$ cat src/rtl/hub75_scanner.sv
// HUB75 LED panel scanner: streams framebuffer rows into the panel shift chain
// and lights each row with binary-coded-modulation bit planes.
module hub75_scanner #(
    parameter int unsigned PANEL_WIDTH = 64,
    parameter int unsigned HALF_ROWS   = 16,
    parameter int unsigned PLANES      = 5,
    parameter int unsigned BASE_CYCLES = 32
) (
    input  logic        clk,
    input  logic        reset_n,
    input  logic        enable,
    output logic [9:0]  read_addr,
    output logic        read_en,
    input  logic [15:0] read_data_top,
    input  logic [15:0] read_data_bottom,
    output logic        hub75_r1,
    output logic        hub75_g1,
    output logic        hub75_b1,
    output logic        hub75_r2,
    output logic        hub75_g2,
    output logic        hub75_b2,
    output logic        hub75_clk,
    output logic        hub75_lat,
    output logic        hub75_oe_n,
    output logic [3:0]  hub75_addr,
    output logic        frame_done
);

    localparam int unsigned COL_W = $clog2(PANEL_WIDTH);
    localparam int unsigned ROW_W = $clog2(HALF_ROWS);
    localparam int unsigned PL_W  = (PLANES > 1) ? $clog2(PLANES) : 1;
    localparam logic [COL_W-1:0] LAST_COL   = COL_W'(PANEL_WIDTH - 1);
    localparam logic [ROW_W-1:0] LAST_ROW   = ROW_W'(HALF_ROWS - 1);
    localparam logic [PL_W-1:0]  LAST_PLANE = PL_W'(PLANES - 1);

    typedef enum logic [2:0] {
        IDLE, PREFETCH, SHIFT_LO, SHIFT_HI, BLANK, LATCH, DISPLAY
    } state_t;

    state_t           state;
    logic [ROW_W-1:0] row;
    logic [PL_W-1:0]  plane;
    logic [COL_W-1:0] col;
    logic [15:0]      disp_cnt;

    logic [3:0]       r_idx, g_idx, b_idx;
    logic             last_plane, last_row;
    logic [ROW_W-1:0] next_row;

    // RGB565 bit of the current plane: red from bit 11, green from bit 6, blue from bit 0
    assign r_idx = 4'd11 + 4'(plane);
    assign g_idx = 4'd6 + 4'(plane);
    assign b_idx = 4'(plane);

    assign last_plane = (plane == LAST_PLANE);
    assign last_row   = (row == LAST_ROW);
    assign next_row   = !last_plane ? row : (last_row ? '0 : row + ROW_W'(1));

    // Outputs are loaded on the edge entering the state they belong to.
    always_ff @(posedge clk or negedge reset_n) begin
        if (!reset_n) begin
            state      <= IDLE;
            row        <= '0;
            plane      <= '0;
            col        <= '0;
            disp_cnt   <= '0;
            read_addr  <= '0;
            read_en    <= 1'b0;
            hub75_r1   <= 1'b0;
            hub75_g1   <= 1'b0;
            hub75_b1   <= 1'b0;
            hub75_r2   <= 1'b0;
            hub75_g2   <= 1'b0;
            hub75_b2   <= 1'b0;
            hub75_clk  <= 1'b0;
            hub75_lat  <= 1'b0;
            hub75_oe_n <= 1'b1;
            hub75_addr <= '0;
            frame_done <= 1'b0;
        end else begin
            frame_done <= 1'b0;
            case (state)
                IDLE: begin
                    if (enable) begin
                        state     <= PREFETCH;
                        row       <= '0;
                        plane     <= '0;
                        col       <= '0;
                        read_en   <= 1'b1;
                        read_addr <= '0;
                    end
                end
                PREFETCH: begin
                    state <= SHIFT_LO;
                end
                SHIFT_LO: begin
                    hub75_r1  <= read_data_top[r_idx];
                    hub75_g1  <= read_data_top[g_idx];
                    hub75_b1  <= read_data_top[b_idx];
                    hub75_r2  <= read_data_bottom[r_idx];
                    hub75_g2  <= read_data_bottom[g_idx];
                    hub75_b2  <= read_data_bottom[b_idx];
                    hub75_clk <= 1'b1;
                    state     <= SHIFT_HI;
                    // Next pixel's address goes out during the high phase
                    if (col != LAST_COL) begin
                        read_addr <= 10'({row, col + COL_W'(1)});
                    end
                end
                SHIFT_HI: begin
                    hub75_clk <= 1'b0;
                    if (col != LAST_COL) begin
                        col   <= col + COL_W'(1);
                        state <= SHIFT_LO;
                    end else begin
                        read_en <= 1'b0;
                        state   <= BLANK;
                    end
                end
                BLANK: begin
                    hub75_addr <= 4'(row);
                    hub75_lat  <= 1'b1;
                    state      <= LATCH;
                end
                LATCH: begin
                    hub75_lat  <= 1'b0;
                    hub75_oe_n <= 1'b0;
                    disp_cnt   <= (16'(BASE_CYCLES) << plane) - 16'd1;
                    state      <= DISPLAY;
                end
                DISPLAY: begin
                    if (disp_cnt != 16'd0) begin
                        disp_cnt <= disp_cnt - 16'd1;
                    end else begin
                        hub75_oe_n <= 1'b1;
                        col        <= '0;
                        frame_done <= last_plane && last_row;
                        if (enable) begin
                            state     <= PREFETCH;
                            row       <= next_row;
                            plane     <= last_plane ? '0 : plane + PL_W'(1);
                            read_en   <= 1'b1;
                            read_addr <= 10'({next_row, COL_W'(0)});
                        end else begin
                            state <= IDLE;
                            row   <= '0;
                            plane <= '0;
                        end
                    end
                end
                default: state <= IDLE;
            endcase
        end
    end

endmodule

$ cat config.mk
export PLATFORM = ihp-sg13g2
export DESIGN_NAME = hub75_scanner
export DESIGN_NICKNAME = d
export VERILOG_FILES = /design/src/rtl/hub75_scanner.sv
export SDC_FILE = /design/constraint.sdc
export NUM_CORES = 1
export LEC_CHECK = 0
export BUFFER_PORTS_ARGS = -buffer_cell sg13g2_buf_2
export CAP_MARGIN = 0
export CORE_ASPECT_RATIO = 1.1
export CORE_MARGIN = 20
export CORE_UTILIZATION = 60
export DETAILED_ROUTE_END_ITERATION = 7
export PLACE_DENSITY = 0.85
export SYNTH_ARGS = -nofsm -noshare
export SYNTH_HDL_FRONTEND = slang
export SYNTH_SLANG_ARGS = --single-unit
$ cat constraint.sdc
create_clock -name clk -period 3.1 [get_ports clk]
set_input_delay 0.31 -clock clk [delete_from_list [all_inputs] [get_ports clk]]
set_output_delay 0.31 -clock clk [all_outputs]
set_load 0.02 [all_outputs]
=== Word level (Yosys, flattened, before mapping) ===
Index checks and enable logic that the tools add are counted.

* Mux-type cells: 49
* Shift-type cells: 1
* Reduce and logical (&&, ||, !) cells: 16
* Add/sub/neg operators: 7
* Equal/unequal tests: 16
* Magnitude comparators: 3

{| class="wikitable"
|+ Operators with widths
! kind !! number
|-
| $mux W10 || 4
|-
| $pmux W16 S2 || 1
|-
| $sub A16 B1 Y16 const B || 2
|-
| $pmux W10 S3 || 1
|-
| $mux W3 || 7
|-
| $pmux W3 S7 || 1
|-
| $mux W4 || 5
|-
| $mux W6 || 3
|-
| $pmux W6 S3 || 1
|-
| $bmux W1 S4 || 4
|-
| $mux W16 || 1
|-
| $reduce_bool A16 Y1 || 1
|-
| $shl A6 B3 Y16 const A || 1
|-
| $ne A2 B2 Y1 const B || 7
|-
| $mux W1 || 13
|-
| $eq A3 B3 Y1 const B || 4
|-
| $lt A4 B5 Y1 const B || 2
|-
| $pmux W4 S2 || 1
|-
| $reduce_bool A2 Y1 || 4
|-
| $add A6 B1 Y6 const B || 1
|-
| $bmux W1 S3 || 2
|-
| $eq A3 B2 Y1 const B || 2
|-
| $ne A6 B6 Y1 const B || 1
|-
| $pmux W1 S2 || 3
|-
| other kinds (16) || 20
|}

* Word-level logic and storage cells: 110
* Output and inout port bits: 25
* Register bits: 57

=== Depth between registers and ports, before layout ===
Gate-level depths: netlist (run 1).

* Word-level depth: 6
* Gate-level depth with buffers: 9

=== Least setup slack after synthesis (run 1) ===
No wires, ideal clock.

* Kind: register to register
* Start: register disp_cnt[1]
* End: register disp_cnt[8]
* Setup time: 117 ps
* Setup slack: 1868 ps
* Data arrival time: 1116 ps
* Buffers on the path: 2
* Clock period less this slack: 1232 ps
* Stages on the path, launching flop included: 8
* Path through: dfrbpq_1 -> nor4_2 -> nand4_1 -> buf_4 -> a22oi_1 -> buf_4 -> or2_2 -> a21o_1

* Word-level cells in the longest chain between the ends: 3
* Elaborated cells on any way between the ends: 6

{| class="wikitable"
|+ Ends and longest elaborated chain
! item !! line !! text
|-
| start, declared || 44 || <nowiki>logic [15:0] disp_cnt;</nowiki>
|-
| start signal, assigned || 128 || <nowiki>disp_cnt <= (16'(BASE_CYCLES) << plane) - 16'd1;</nowiki>
|-
| start signal, assigned || 133 || <nowiki>disp_cnt <= disp_cnt - 16'd1;</nowiki>
|-
| $sub A16 B1 Y16 / $reduce_bool A16 Y1 (equally long branches) || 133, 132 ||
|-
| $mux W16 / $ne A2 B2 Y1 (equally long branches) || n/a ||
|-
| $pmux W16 S2 / $reduce_and A2 Y1 (equally long branches) || n/a ||
|}

Several ways; a longest one is shown, not always the timed one. The select of a mux whose other input is x is not followed.
A chain may end at the register's enable or synchronous reset.

=== Worst setup path in the final report (run 1) ===
Ends and elaborated chain as after synthesis.

==> impl_metrics.toml, run 1 <==
[pwr]
p_comb_share_pct = 4.3
power.density_nw_per_um2 = 232.9
seqPwrFrac_pct = 58.5
cellInternalPower_mw = 1.390
clock_power_share_pct = 37.2
p_leak_nw = 219.2
peakVddDrop_mv = 3.459
p_sw_mw = 0.2572
swShare_pct = 15.61

[global_route]
grtUsageTotal_pct = 8.393
grt_pass1_vias = 2991
overflow = 0
grt_pass1_wl_um = 18810
grt_max_degree = 17
antenna_found_initial = 0

[detailed_routing]
vias = 3085
drcViolationCount = 0
drt_pre_antenna_iters = 4
wl_metal3_um = 5208
routedWlPerCell_um = 25.74
ant_nets = 0
routed.top_layer = "Metal4"
dr_wl_metal4_um = 506
viasPerCell = 6.736
wl_metal2_um = 6072
finalWirelength_um = 11790
drt-initial-drc-count = 241

[finish]
layout_common_cells = "buf_2, o21ai_1, dfrbpq_1, nand2_1, buf_1"
layout_commonest_cell = "buf_2"
final_nets = 488
multi_input_area_um2 = 3014
n_fill_cell = 441
drive_above_1_share_pct = 19.21
seqCellArea_um2 = 2792
area_growth_pct = 15.69
diodes = 0

[worst_hold_path]
worstHoldStart = "enable"
hold_path_class = "in -> reg"
whs_path_depth = 3
whs_endpoint = "read_en"

[clock_network]
post_cts_resized = 0
cts_tree = "done"
clkTransAtPathRegs_ns = 0.03
cts-root-buf = "buf_4"
htreeDepth = 4
numClockSinks = 57
post-cts-setup-buffer-count = 0
cts_inserted_buffers = 17
cts_hold_buf = 0
clock_latency_ns = 0.33
clock_path_buffers = 2

[placement]
io_buffers = 59
globalplace.congestion = 0.6075
hpwl_um = 9236
pre_cts_slack_ns = 1.400

[sta]
post-route-period-util_pct = 57.92
finClkSkew_ns = 0.002760
period_minus_slack_ns = 1.795
slew_viol_final = 0
slew_headroom_pct = 82.76
fin_ws_ns = 1.305
report.final.setup_viol = 0
hold_viol_final = 0
rsz0062_at_grt = "no"
drv_fanout = 1
fin_tns_setup_ns = 0
fmax_ghz = 0.5570
tightest_slew_ns = 0.4323

[die]
dieArea_um2 = 19880
die_h_um = 145.9
floorplan.initialDensity_pct = 62.43
die_width_um = 136.3
rows = 27
pin_count = 60
core_area_um2 = 9798
nWellTaps = 0

[setup_path]
rr_worst_depth = 6
crit_arrival_ns = 2.01
required_ns = 3.32
endpoint_kind = "register"
r2r_slack_ns = 1.30
reg2reg_to = "disp_cnt[8]"
crit_fanout = 8
crit_type = "reg -> reg"
r2r_start = "disp_cnt[1]"
startpoint_type = "register"

[synthesis]
synth.avg_cell_area_um2 = 16.67
syn_area_um2 = 6116
synth_area_leaders = "dfrbpq_1, o21ai_1, mux4_1"
yosys_most_used_dff = "dfrbpq_1"
syn_nets = 402
synth_cell_type_count = 36
synth-seq-cells = 57
synth_top_area_cell = "dfrbpq_1"
netlist_instances = 367
yosysSeqAreaShare_pct = 45.66
ys_warn_count = 1
synth_top_cell_area_share_pct = 45.66

[run_status]
violations = "max-fanout violations"
outcome = "complete, but fails checks"

[flow_run]
cap_viol_max_count = 0
[synth_stat cells, types with 2 or more instances]
library cell,number
nor2_1,21
buf_2,2
and4_1,3
xor2_1,2
or4_1,4
a21o_1,4
a221oi_1,3
nor4_1,6
nand2_2,2
xnor2_1,6
buf_4,6
a22oi_1,7
or2_2,2
nand3b_1,5
nor3_1,12
and3_1,3
nor2b_1,6
nand2_1,42
inv_1,12
mux4_1,12
nor4_2,3
nand2b_1,10
mux2_1,5
nand3_1,9
and2_1,9
nand4_1,8
buf_1,16
a21oi_1,22
a21oi_2,3
dfrbpq_1,57
o21ai_1,57
or2_1,4
[per-stage QoR]
step	power (mW)	area, µm²	std cells	hold WS [ns]	util (%)
floorplan	1.006	6116	367	0.2789	-
global placement	1.041	6646	434	0.2702	67.83
detailed placement	1.044	6646	434	0.2798	67.83
CTS	1.655	7076	458	0.1863	72.22
global route	1.692	7076	458	0.1928	72.22
finish	1.648	7076	458	0.1970	72.22
[layout make-up]
cell class / instances / area share (%)
repair buffers: 92 / 10.95
inverters: 12 / 0.9231
clock inverters: 7 / 0.5385
clock buffers: 17 / 5.538
flip-flops and latches: 57 / 39.46
multi-input cells: 273 / 42.59
[worst max path at each step]
stage / from / to / slack (ns) / cells past startpoint
3_5_place_dp: disp_cnt[1] / disp_cnt[8] / 1.40 / 6
5_1_grt: disp_cnt[1] / disp_cnt[8] / 1.16 / 6
2_1_floorplan: disp_cnt[1] / disp_cnt[8] / 1.87 / 7
6_report: disp_cnt[1] / disp_cnt[8] / 1.30 / 6
3_3_place_gp: disp_cnt[1] / disp_cnt[8] / 1.50 / 6
4_1_cts: disp_cnt[1] / disp_cnt[8] / 1.35 / 6
[routing by layer]
layer / vias up / global-route usage, %
Metal5: - / 0
Metal4: 0 / 0
Metal3: 105 / 13.05
Metal2: 1431 / 21.32
Metal1: 1549 / -
[flip-flops by register name (all words and copies together) (netlist names), 3 cells and up]
| name | cells |
|---|---|
| col | 6 |
| disp_cnt | 16 |
| state | 3 |
| plane | 3 |
| read_addr | 10 |
| hub75_addr | 4 |
| row | 4 |
[power by group through the flow]
stage	combinational, mW	sequential [mW]	clock [mW]
after floorplan	0.0297	0.976	0
after global routing	0.0767	0.965	0.651
final	0.0710	0.965	0.612
after CTS	0.0714	0.964	0.619
after detailed placement	0.0711	0.973	0
after global placement	0.0685	0.973	0
[cells by family (layout without fill, tap and decap cells)]
kind of cell    count (synthesis)  in the layout  share of synthesized area (%)
compound gates                 96             96                          15.21
xor+xnor                        8              8                          1.899
buf+inv                        37            128                          5.073
flops                          57             57                          45.66
mux                            17             17                          8.959
simple gates                  152            152                          23.20
[worst max-delay path: stages, from the launching register on]
cell and delay, ns:
dfrbpq_1 0.22, nor4_2 0.36, nand4_1 0.47, a22oi_1 0.20
buf_1 0.20, or2_2 0.14, a21o_1 0.10
No activity file was read; power rests on OpenSTA's default activity.
==> inputs of run 2 (changes only) <==
- CORE_UTILIZATION: 60 -> 57
- PLACE_DENSITY: 0.85 -> 0.82
- clock period: 3.1 -> 1.82 ns (I/O delays scaled with it)
==> run 2 against run 1 <==
Against the previous run: the flow still finishes with violations (max-fanout violations); global-route usage is essentially flat; clock power increased by 70%; combinational power increased by 73%; sequential cell count did not move; routed wire length increased by 1.8%; sequential share of layout area decreased by 0.29 points; die area grew 3.8%; utilization fell by 3.8 points; count of clock-buffer cells in the layout unchanged; clock skew up 0.00081 ns; worst setup slack got worse by 0.97 ns.
==> impl_metrics.toml, run 2 (synthesis gave the netlist of run 1 again) <==
[finish]
layout.cells.non_filler = 465
area_growth_pct = 16.55
multi_input_area_um2 = 3014
largest_reg_flops = 16
layout_commonest_cell = "buf_2"
layout_common_cells = "buf_2, o21ai_1, dfrbpq_1, nand2_1, buf_1"
seqCellArea_um2 = 2792
diodes = 0
largest_register = "disp_cnt"
top_regs = "disp_cnt (16), read_addr (10), col (6)"
drive_above_1_share_pct = 19.14
n_fill_cell = 504
final_nets = 495

[sta]
rsz0062_at_grt = "no"
fmax_ghz = 0.6747
period_minus_slack_ns = 1.482
tightest_slew_ns = 0.3505
report.final.setup_viol = 0
finClkSkew_ns = 0.003566
drv_fanout = 1
post-route-period-util_pct = 81.44
slew_viol_final = 0
fin_tns_setup_ns = 0
fin_ws_ns = 0.3378
hold_viol_final = 0
slew_headroom_pct = 86.02

[die]
pin_count = 60
nWellTaps = 0
die_width_um = 138.8
floorplan.initialDensity_pct = 58.73
core_area_um2 = 10410
die_h_um = 148.6
dieArea_um2 = 20630
rows = 28

[clock_network]
cts-root-buf = "buf_4"
numClockSinks = 57
clock_latency_ns = 0.33
cts_hold_buf = 0
cts_inserted_buffers = 17
clock_path_buffers = 2
htreeDepth = 4
cts_tree = "done"
post-cts-setup-buffer-count = 0
post_cts_resized = 0
clkTransAtPathRegs_ns = 0.03

[run_status]
outcome = "complete, but fails checks"
violations = "max-fanout violations"

[worst_hold_path]
hold_path_class = "in -> async"

[setup_path]
path_cells = "nor4_1 > nand4_1 > a22oi_1 > buf_1 > o21ai_1 > nand2b_1"
r2r_start = "disp_cnt[5]"
crit_arrival_ns = 1.70
crit_type = "reg -> reg"
rr_worst_depth = 6
slowest_delay_ns = 0.29
crit_fanout = 8
reg2reg_to = "disp_cnt[12]"
crit_end = "disp_cnt[12]"
r2r_slack_ns = 0.34
cp_slowest_cell = "nor4_1"
required_ns = 2.03
endpoint_kind = "register"
critPathLaunch = "disp_cnt[5]"
startpoint_type = "register"

[detailed_routing]
ant_nets = 0
finalWirelength_um = 12000
drt_pre_antenna_iters = 4
drt-initial-drc-count = 260
vias = 3050
drcViolationCount = 0
viasPerCell = 6.559
routedWlPerCell_um = 25.81

[pwr]
p_total_mw = 2.805
p_leak_nw = 250.9
peakVddDrop_mv = 3.038
power.density_nw_per_um2 = 393.4

[placement]
io_buffers = 59
pre_cts_slack_ns = 0.3496
hpwl_um = 9291
globalplace.congestion = 0.5793
dp_cells = 441

[global_route]
grt_pass1_vias = 3008
grtUsageTotal_pct = 8.388
antenna_found_initial = 0
grt_pass1_wl_um = 19480
grt_max_degree = 17
overflow = 0

[flow_run]
cap_viol_max_count = 0
## run 2: worst min-delay path by stage
stage                 start      endpoint  slack [ns]  depth (start not counted)
3_5_place_dp   read_addr[7]  read_addr[7]        0.28                          2
3_3_place_gp       hub75_b1      hub75_b1        0.27                          2
5_1_grt             reset_n  read_addr[7]        0.03                          1
4_1_cts             reset_n  read_addr[7]        0.04                          1
6_report            reset_n  read_addr[7]        0.06                          1
2_1_floorplan       reset_n        col[0]        0.28                          0
## run 2: report_power, final
part,switching (mW),internal (mW)
registers,0.00708,1.64
clock network,0.366,0.672
logic,0.0617,0.0613
total,0.435,2.37
## run 2: per-layer routing
| metal | wire length [µm] | track usage, % |
|---|---|---|
| Metal2 | 6295 | 22.98 |
| Metal3 | 5235 | 12.04 |
| Metal4 | 472 | 0.06935 |
| Metal5 | 0 | 0 |
## run 2: metrics by stage
stage | utilization [%] | hold slack, ns | cell area, µm²
4_1_cts | 68.45 | 0.04460 | 7129
5_1_grt | 68.45 | 0.02822 | 7129
3_5_place_dp | 64.32 | 0.2759 | 6699
6_report | 68.45 | 0.05885 | 7129
3_3_place_gp | 64.32 | 0.2726 | 6699
2_1_floorplan | - | 0.2789 | 6116
## run 2: worst max-delay path, delay by kind of cell, from the launching register on
family	cells	cell delay, ns
AO/OA/AOI/OAI	2	0.37
buffers and inverters	1	0.25
flip-flops	1	0.22
AND/OR/NAND/NOR	3	0.53
## run 2: cell type report
type / count / area share [%]
timing repair buffer: 99 / 11.61
sequential: 57 / 39.17
multi-input combinational: 273 / 42.28
clock buffer: 17 / 5.498
clock inverter: 7 / 0.5345
inverter: 12 / 0.9163
==> inputs of run 3 (changes only) <==
- clock period: 1.82 -> 1.4 ns (I/O delays scaled with it)
==> run 3 against run 2 <==
Against the previous run: the run still ends with max-fanout violations unresolved; routed wire length barely moved; worst setup slack worse by 0.29 ns; global-route usage shrank 0.16 points; final cell count up 3.2%; first-iteration DRC count down 24%; utilization up 1.6 points; maximum frequency is 9.8% higher; combinational power increased by 28%; sequential share of layout area down 0.90 points; power grew 30%; worst hold slack got worse by 0.019 ns; critical path depth down 1; critical endpoint is now col[2].
==> impl_metrics.toml, run 3 (synthesis gave the netlist of run 1 again) <==
[sta]
hold_viol_final = 0
report.final.setup_viol = 0
period_minus_slack_ns = 1.350
tightest_slew_ns = 0.3653
hold_slack_ns = 0.03946
post-route-period-util_pct = 96.46
finClkSkew_ns = 0.004155
slew_viol_final = 0
drv_fanout = 1
slew_headroom_pct = 85.43
fmax_ghz = 0.7405

[die]
pin_count = 60
floorplan.initialDensity_pct = 58.73
dieArea_um2 = 20630
core_area_um2 = 10410
rows = 28
die_width_um = 138.8
nWellTaps = 0
die_h_um = 148.6

[setup_path]
r2r_start = "col[0]"
required_ns = 1.58
startpoint_type = "register"
crit_fanout = 7
crit_type = "reg -> reg"
critPathLaunch = "col[0]"
crit_arrival_ns = 1.53
r2r_slack_ns = 0.05
rr_worst_depth = 5
reg2reg_to = "col[2]"
endpoint_kind = "register"

[worst_hold_path]
whs_endpoint = "read_en"
whs_path_depth = 3
worstHoldStart = "enable"
hold_path_class = "in -> reg"

[run_status]
violations = "max-fanout violations"
outcome = "complete, but fails checks"

[finish]
diodes = 0
layout.cells.non_filler = 480
largest_register = "disp_cnt"
top_regs = "disp_cnt (16), read_addr (10), col (6)"
final_nets = 510
layout_commonest_cell = "buf_2"
final_util_pct = 70.05
area_growth_pct = 19.28
layout_common_cells = "buf_2, o21ai_1, dfrbpq_1, buf_1, nand2_1"
largest_reg_flops = 16
drive_above_1_share_pct = 20.63

[global_route]
overflow = 0
grtUsageTotal_pct = 8.231
grt_max_degree = 17
grt_pass1_vias = 3073
grt_pass1_wl_um = 19030
antenna_found_initial = 0

[detailed_routing]
dr_wl_metal4_um = 574
wl_metal2_um = 6196
viasPerCell = 6.521
ant_nets = 0
drcViolationCount = 0
finalWirelength_um = 12010
wl_metal3_um = 5206
vias = 3130
routedWlPerCell_um = 25.01
routed.top_layer = "Metal5"
drt-initial-drc-count = 197
drt_pre_antenna_iters = 4

[clock_network]
cts_hold_buf = 0
htreeDepth = 4
clock_latency_ns = 0.33
clock_path_buffers = 2
clkTransAtPathRegs_ns = 0.03
cts_inserted_buffers = 17
cts-root-buf = "buf_4"
cts_tree = "done"
numClockSinks = 57

[pwr]
p_total_mw = 3.636
peakVddDrop_mv = 4.710
p_leak_nw = 242.8
power.density_nw_per_um2 = 498.4

[placement]
globalplace.congestion = 0.5794
hpwl_um = 9268
io_buffers = 59
dp_cells = 452

[flow_run]
cap_viol_max_count = 0
## run 3: report_power, final
part	internal (mW)	switching (mW)
combinational	0.0793	0.0788
sequential	2.13	0.00927
clock	0.873	0.468
## run 3: how the worst max path moves through the flow
stage	end	slack (ns)	cells past startpoint
floorplan	disp_cnt[8]	0.17	7
global placement	read_addr[6]	0.11	5
detailed placement	disp_cnt[14]	-0.05	6
CTS	disp_cnt[14]	0.02	6
global route	disp_cnt[14]	-0.02	6
finish	col[2]	0.05	5
## run 3: cell type report
cell class,instances,area (µm²)
Sequential cell,57,2792
Inverter,12,65.32
Clock inverter,7,38.10
Fill cell,499,3119
Multi-Input combinational cell,273,3043
Timing Repair Buffer,114,965.3
Clock buffer,17,391.9
## run 3: through the flow
stage	area, µm²	setup TNS [ns]	setup WS, ns
after floorplan	6116	0	0.1679
after global placement	6788	0	0.1149
after detailed placement	6788	-0.2584	-0.04956
after CTS	7229	0	0.01952
after global routing	7296	-0.1159	-0.02154
final	7296	0	0.04961
## run 3: repair_timing
action,in CTS,in global routing
endpoints found under the hold margin,0,0
gates resized for setup,1,7
setup buffers,0,4
pin swaps,0,5
endpoints found under the setup margin,11,27
## run 3: metal layers
metal,track usage [%],vias up
Metal4,0.3005,2
Metal1,-,1597
Metal3,12.58,100
Metal5,0,-
Metal2,21.27,1431
## run 3: critical path, cell delays in order, from the launching register on
cell      delay (ns)
dfrbpq_1        0.26
and4_1          0.25
nand3_1         0.13
a221oi_1        0.35
nand2_1         0.15
o21ai_1         0.07
